<file path="src/rtl/store_rmw_sequencer.sv">
// -----------------------------------------------------------------------------
// store_rmw_sequencer
//   Multicycle sequencer for the store-size merge path.
//     sw      : single memory write of the B operand, store-size control 01.
//     sh / sb : read-modify-write. Read the target word, load it into the MDR,
//               then write back the merged word with store-size control 10/11.
//   All outputs are registered. Each output is computed from the next state,
//   so it is valid in the same cycle that the FSM occupies that state.
//
// Optional feature (macro STORE_SEQ_MISALIGN_TRAP_EN):
//   A misaligned sw/sh is trapped on accept. The FSM goes IDLE -> DONE and
//   raises o_exc_misalign together with o_done. No memory strobe is issued.
//   Without the macro the o_exc_misalign port does not exist.
//
// Parameters:
//   ADDR_WIDTH      byte address width
//   MEM_RD_LATENCY  cycles from a mem_rd cycle to read data valid (>= 1)
//
// Ports:
//   i_clk          system clock, rising edge
//   i_reset        asynchronous, active-high reset
//   i_start        store request, sampled only in IDLE
//   i_store_type   01 sw, 10 sh, 11 sb, 00 none; sampled with i_start
//   i_addr         store address; sampled with i_start
//   o_busy         high in every state except IDLE
//   o_done         one-cycle store-complete pulse
//   o_mem_addr     latched store address
//   o_mem_rd       memory read strobe
//   o_mem_wr       memory write strobe
//   o_mdr_load     memory data register load enable
//   o_ss_control   store-size select, latched type while busy, 00 in IDLE
//   o_exc_misalign misaligned-store exception pulse (macro builds only)
// -----------------------------------------------------------------------------
module store_rmw_sequencer #(
  parameter int ADDR_WIDTH     = 32,
  parameter int MEM_RD_LATENCY = 1
) (
  input  logic                  i_clk,
  input  logic                  i_reset,
  input  logic                  i_start,
  input  logic [1:0]            i_store_type,
  input  logic [ADDR_WIDTH-1:0] i_addr,
  output logic                  o_busy,
  output logic                  o_done,
  output logic [ADDR_WIDTH-1:0] o_mem_addr,
  output logic                  o_mem_rd,
  output logic                  o_mem_wr,
  output logic                  o_mdr_load,
  output logic [1:0]            o_ss_control
`ifdef STORE_SEQ_MISALIGN_TRAP_EN
  ,
  output logic                  o_exc_misalign
`endif
);

  localparam logic [2:0] S_IDLE  = 3'd0;
  localparam logic [2:0] S_READ  = 3'd1;
  localparam logic [2:0] S_WAIT  = 3'd2;
  localparam logic [2:0] S_LATCH = 3'd3;
  localparam logic [2:0] S_WRITE = 3'd4;
  localparam logic [2:0] S_DONE  = 3'd5;

  // Counter only has to hold MEM_RD_LATENCY-1; keep at least one bit.
  localparam int               CNT_W    = (MEM_RD_LATENCY > 1) ? $clog2(MEM_RD_LATENCY) : 1;
  localparam logic [CNT_W-1:0] CNT_INIT = CNT_W'(MEM_RD_LATENCY - 1);
  localparam logic [CNT_W-1:0] CNT_ONE  = CNT_W'(1);
  localparam logic [CNT_W-1:0] CNT_ZERO = CNT_W'(0);

  logic [2:0]            r_state;
  logic [CNT_W-1:0]      r_cnt;
  logic [1:0]            r_type;
  logic [ADDR_WIDTH-1:0] r_mem_addr;
  logic                  r_busy;
  logic                  r_done;
  logic                  r_mem_rd;
  logic                  r_mem_wr;
  logic                  r_mdr_load;
  logic [1:0]            r_ss_control;
  logic                  r_exc;

  logic       w_accept;
  logic       w_misalign;
  logic [2:0] w_next_state;
  logic [1:0] w_type_next;
  logic       w_exc_next;

  // Accept decode and misalignment classification of the incoming store.
  always_comb begin
    w_accept = (r_state == S_IDLE) && i_start && (i_store_type != 2'b00);
`ifdef STORE_SEQ_MISALIGN_TRAP_EN
    w_misalign = ((i_store_type == 2'b01) && (i_addr[1:0] != 2'b00)) ||
                 ((i_store_type == 2'b10) && i_addr[0]);
`else
    w_misalign = 1'b0;
`endif
    if (w_accept) begin
      w_type_next = i_store_type;
    end else begin
      w_type_next = r_type;
    end
  end

  // Next-state logic; the exception flag is only raised on a trapped accept.
  always_comb begin
    w_next_state = r_state;
    w_exc_next   = 1'b0;
    case (r_state)
      S_IDLE: begin
        if (w_accept) begin
          if (w_misalign) begin
            w_next_state = S_DONE;
            w_exc_next   = 1'b1;
          end else if (i_store_type == 2'b01) begin
            w_next_state = S_WRITE;
          end else begin
            w_next_state = S_READ;
          end
        end else begin
          w_next_state = S_IDLE;
        end
      end
      S_READ: begin
        if (CNT_INIT != CNT_ZERO) begin
          w_next_state = S_WAIT;
        end else begin
          w_next_state = S_LATCH;
        end
      end
      // Leave WAIT on the cycle the counter decrements to zero.
      S_WAIT: begin
        if (r_cnt <= CNT_ONE) begin
          w_next_state = S_LATCH;
        end else begin
          w_next_state = S_WAIT;
        end
      end
      S_LATCH: w_next_state = S_WRITE;
      S_WRITE: w_next_state = S_DONE;
      S_DONE:  w_next_state = S_IDLE;
      default: w_next_state = S_IDLE;
    endcase
  end

  // State, latched transaction fields and read-latency counter.
  always_ff @(posedge i_clk or posedge i_reset) begin
    if (i_reset) begin
      r_state    <= S_IDLE;
      r_cnt      <= CNT_ZERO;
      r_type     <= 2'b00;
      r_mem_addr <= {ADDR_WIDTH{1'b0}};
    end else begin
      r_state <= w_next_state;
      r_type  <= w_type_next;
      if (w_accept) begin
        r_mem_addr <= i_addr;
      end
      if (r_state == S_READ) begin
        r_cnt <= CNT_INIT;
      end else if ((r_state == S_WAIT) && (r_cnt != CNT_ZERO)) begin
        r_cnt <= r_cnt - CNT_ONE;
      end
    end
  end

  // Registered outputs decoded from the next state so they align with it.
  always_ff @(posedge i_clk or posedge i_reset) begin
    if (i_reset) begin
      r_busy       <= 1'b0;
      r_done       <= 1'b0;
      r_mem_rd     <= 1'b0;
      r_mem_wr     <= 1'b0;
      r_mdr_load   <= 1'b0;
      r_ss_control <= 2'b00;
      r_exc        <= 1'b0;
    end else begin
      r_busy       <= (w_next_state != S_IDLE);
      r_done       <= (w_next_state == S_DONE);
      r_mem_rd     <= (w_next_state == S_READ);
      r_mem_wr     <= (w_next_state == S_WRITE);
      r_mdr_load   <= (w_next_state == S_LATCH);
      r_ss_control <= (w_next_state == S_IDLE) ? 2'b00 : w_type_next;
      r_exc        <= w_exc_next;
    end
  end

  assign o_busy       = r_busy;
  assign o_done       = r_done;
  assign o_mem_addr   = r_mem_addr;
  assign o_mem_rd     = r_mem_rd;
  assign o_mem_wr     = r_mem_wr;
  assign o_mdr_load   = r_mdr_load;
  assign o_ss_control = r_ss_control;
`ifdef STORE_SEQ_MISALIGN_TRAP_EN
  assign o_exc_misalign = r_exc;
`else
  logic w_unused;
  assign w_unused = r_exc;
`endif

endmodule

</file>
<file path="config.mk">
export PLATFORM = asap7
export DESIGN_NAME = store_rmw_sequencer
export DESIGN_NICKNAME = d
export VERILOG_FILES = /design/src/rtl/store_rmw_sequencer.sv
export SDC_FILE = /design/constraint.sdc
export NUM_CORES = 1
export LEC_CHECK = 0
export BUFFER_PORTS_ARGS = -buffer_cell BUFx2_ASAP7_75t_R
export CAP_MARGIN = 0
export CORE_ASPECT_RATIO = 0.8
export CORE_UTILIZATION = 55
export CORNER = WC
export DETAILED_ROUTE_END_ITERATION = 16
export GPL_TIMING_DRIVEN = 0
export MAX_ROUTING_LAYER = M5
export PLACE_DENSITY = 0.87
export SYNTH_ARGS = -nofsm -noshare
export SYNTH_HDL_FRONTEND = slang
export SYNTH_SLANG_ARGS = --single-unit
</file>
<file path="constraint.sdc">
# times in ps, capacitances in fF
create_clock -name i_clk -period 601 [get_ports i_clk]
set_clock_uncertainty 15 [all_clocks]
set_input_delay 180.3 -clock i_clk [delete_from_list [all_inputs] [get_ports i_clk]]
set_output_delay 180.3 -clock i_clk [all_outputs]
set_load 2 [all_outputs]
</file>
# After elaboration in Yosys (flattened, before gate mapping)
# Index checks and enable logic that the tools add are counted.
# classes
eq_ne,9
muxes,5
n_reduce_logical,7
# op_table
operator,count
one-hot mux 3 bit (4 select lines),1
"equality test 3 x 2 -> 1 bit, second input constant",3
"equality test 3 bit, second input constant",3
"equality test 3 x 1 -> 1 bit, second input constant",2
zero test 3 bit,2
2-to-1 mux 3 bit,2
2-to-1 mux 2 bit,2
nonzero test 3 bit,1
"equality test 2 x 1 -> 1 bit, second input constant",1
logical AND 1 bit,2
nonzero test 2 bit,1
OR reduction 2 bit,1
# totals
reg_bits,44
in_bits,37
out_inout_bits,39
elab_cells,30

# Logic depth before layout (Yosys ltp)
# logic_depth
depth_word,7
ltp_mapped,6
depth_no_buf,3

# Worst setup path after synthesis
# No wires, ideal clock.
# synth_path
path_kind,input-to-reg
startpoint,in i_start
endpoint,reg r_mem_addr[14] (netlist: o_mem_addr[14])
setup_ps,34.0
t_arrival_ps,351.8
setup_slack_ps,200.2
path_stages,5
path_cell_list,AND4x1 > BUFx6f > BUFx6f > AO21x1 > OA21x2
# synth_via
elab_chain_len,2
# synth_lines
element,line,text
start: declaration,40,"input logic i_start,"
logical AND 1 bit (2 in a row),89,w_accept = (r_state == S_IDLE) && i_start && (i_store_type != 2'b00);
end signal: assignment,150,r_mem_addr <= {ADDR_WIDTH{1'b0}};
end signal: assignment,155,r_mem_addr <= i_addr;
end: declaration,72,logic [ADDR_WIDTH-1:0] r_mem_addr;
# No other way between the ends.
# A chain may end at the register's enable or synchronous reset.

==> results_dict.tcl <==
set metrics [dict create \
    setup_viol 0 \
    grt_pass1_wl_um 885 \
    cts_tree "built" \
    worst-setup-path-type "register to output port" \
    finish.instance_area_um2 38.46 \
    cts_made_buffers 5 \
    ir_drop_mv 3.739 \
    synth.avg_cell_area_um2 0.1515 \
    powerDensity_nw_per_um2 8967 \
    clk_pin_slew_ps 61 \
    grt_overflow_total 0 \
    vias_per_cell 5.582 \
    vias 2015 \
    grt_start_max_net_pins 21 \
    cts_setup_buffers 0 \
    placed_cells 353 \
    regToRegStartpoint "r_state[0]$_DFF_PP0_" \
    maxSlewHeadroom 0.8090 \
    worstMarginPinSlew_ps 61.11 \
    drv_cap 0 \
    die_x_um 10.05 \
    die_h_um 8.437 \
    max_stage_delay_ps 104 \
    ys_seq_area_frac 0.5722 \
    fin_cells 361 \
    grt_setup_unrepaired "no" \
    crit_family "flip-flops" \
    status "complete, no violations" \
    rows 23 \
    cp_data_required_time_ps 406 \
    hold_violations 0 \
    syn_area_um2 28.49 \
    dieArea_um2 84.76 \
    coreArea_um2 49.63 \
    crit_path_start "r_state[1]$_DFF_PP0_" \
    timing.critical_path.buf_inv 3 \
    drt_iter0_markers 29 \
    setup_tns_ps 0 \
    yosysWarnings 1 \
    cts_max_path_buffers 2 \
    synthDistinctLibCells 22 \
    worstPathMaxFanout 8 \
    ant_nets 0 \
    drc 0 \
    wirelength_um 535 \
    globalplace.congestion 0.5557 \
    synth_ff_type "DFFASRHQNx1" \
    port_buffers 75 \
    fillers 261 \
    fin_nets 351 \
    ioPinCount 76 \
    finalCritPeriodShare 0.7747 \
    fmax_ghz 2.148 \
    dr.pass1.iters 3 \
    clock_sinks 43 \
    final_max_slew_viol_count 0 \
    initial_core_util 0.5740 \
    hold_start "r_type[0]$_DFF_PP0_" \
    hold_class "register to register" \
    grtUsageTotal 0.1074 \
    ctsHoldBuffers 0 \
    cts-root-buf "BUFx2" \
    cp_slowest_cell "DFFASRHQNx1" \
    syn2layout_area_growth_pct 35.01 \
    synth_seq_cells 43 \
    cts.htree.levels 2 \
    start_kind "register" \
    worstPathCellList "BUFx6f -> INVx1 -> BUFx2" \
    fin_crit_ps 465.6 \
    clk-insertion-delay-late_ps 82 \
    end_kind "output port" \
    place_hpwl_um 428.3 \
    dpl_cell_area_um2 37.65 \
    synthArstFlopShare 1.000 \
    power.leakage_nw 365.2 \
    antenna_cells 0 \
    drive_above_1_share 0.4635 \
    synthCells 188 \
    cts_resized 0 \
    grt_pass1_vias 2029 \
    drt-wirelength-per-cell_um 1.482 \
    cp.arrival_ps 270 \
]
==> layout make-up <==
| cell class | count | area (um^2) | share of cell area |
|---|---|---|---|
| Buffer | 15 | 1.735 | 0.04511 |
| Clock buffer | 7 | 0.7436 | 0.01933 |
| Clock inverter | 1 | 0.07290 | 0.001895 |
| Inverter | 42 | 1.852 | 0.04814 |
| Multi-Input combinational cell | 87 | 8.573 | 0.2229 |
| Sequential cell | 43 | 16.30 | 0.4238 |
| Tap cell | 46 | 1.341 | 0.03487 |
| Tie cell | 43 | 1.881 | 0.04890 |
| Timing Repair Buffer | 77 | 5.963 | 0.1550 |
==> cell usage in the layout, fill, tap and decap left out, drive strengths merged <==
cell | netlist | routed
AND5 | 1 | 1
AND3 | 1 | 1
AOI21 | 2 | 2
NOR2 | 1 | 1
OR2 | 3 | 3
XOR2 | 1 | 1
NAND3 | 1 | 1
AO221 | 1 | 1
DFFASRHQN | 43 | 43
BUF | 15 | 99
INV | 42 | 43
OR3 | 1 | 1
OA21 | 37 | 37
TIEHI | 1 | 43
AND4 | 1 | 1
AND2 | 3 | 3
AO21 | 33 | 33
NAND2 | 1 | 1
==> worst paths after layout <==
check                                              to  slack (ps)  depth (start not counted)
min in group asynchronous  o_mem_addr[22]$_DFFE_PP0P_          85                          2
hold reg to reg             o_ss_control[0]$_DFF_PP0_          85                          2
setup / recovery                           o_mdr_load         135                          3
hold / removal              o_ss_control[0]$_DFF_PP0_          85                          2
max in group asynchronous   o_mem_addr[2]$_DFFE_PP0P_         397                          3
setup reg to reg           o_mem_addr[15]$_DFFE_PP0P_         235                          6
==> Yosys cell counts, drive strengths merged, types with 2 or more instances <==
master     count  share of area
OA21          37           0.13
OR2            3         0.0092
AOI21          2         0.0082
AO21          33           0.10
INV           42          0.064
BUF           15          0.061
AND2           3          0.011
DFFASRHQN     43           0.57
==> per-stage QoR <==
| step | util | hold slack (ps) | worst slack [ps] | total power, mW |
|---|---|---|---|---|
| after global placement | 0.7482 | 93.51 | 143.6 | 0.3069 |
| final | 0.7750 | 84.83 | 135.4 | 0.3449 |
| after CTS | 0.7750 | 83.05 | 135.6 | 0.3465 |
| after global routing | 0.7750 | 77.35 | 123.5 | 0.3580 |
| after floorplan | - | 90.74 | 200.2 | 0.2632 |
| after detailed placement | 0.7585 | 93.36 | 160.9 | 0.3104 |
==> power by group <==
part	switching, mW	internal [mW]	leakage, nW
clock network	0.0207	0.0171	13.3
logic	0.0813	0.0999	242
registers	0.00926	0.116	110
==> tightest hold or removal path, cell delays in order, from the launching register on <==
cell	delay, ps
DFFASRHQNx1	91
AOI21x1	17
OA21x2	35
==> metal layers <==
layer | GRT usage | routed length [um] | vias to the layer above
M6 | - | 0 | 0
M4 | 0.03157 | 61 | 39
M2 | 0.1868 | 201 | 1037
M3 | 0.1519 | 233 | 142
M5 | 0.03713 | 39 | 0
M1 | - | - | 797
M7 | - | 0 | -
==> sequential cells by signal, summed over array words and instances (netlist names) <==
signal and cells:
o_mem_wr 1, o_done 1, r_state 3, o_busy 1, r_type 2, o_mem_addr 32, o_ss_control 2, o_mem_rd 1
==> kinds of logic (layout without fill, tap and decap cells) <==
| family | after synthesis | in the layout | share of synthesized area |
|---|---|---|---|
| buf+inv | 57 | 142 | 0.1254 |
| xor+xnor | 1 | 1 | 0.005629 |
| flops | 43 | 43 | 0.5722 |
| simple gates | 13 | 13 | 0.04811 |
| other cells | 1 | 43 | 0.001535 |
| compound gates | 73 | 73 | 0.2472 |
Power figures use the tool's default switching activity.
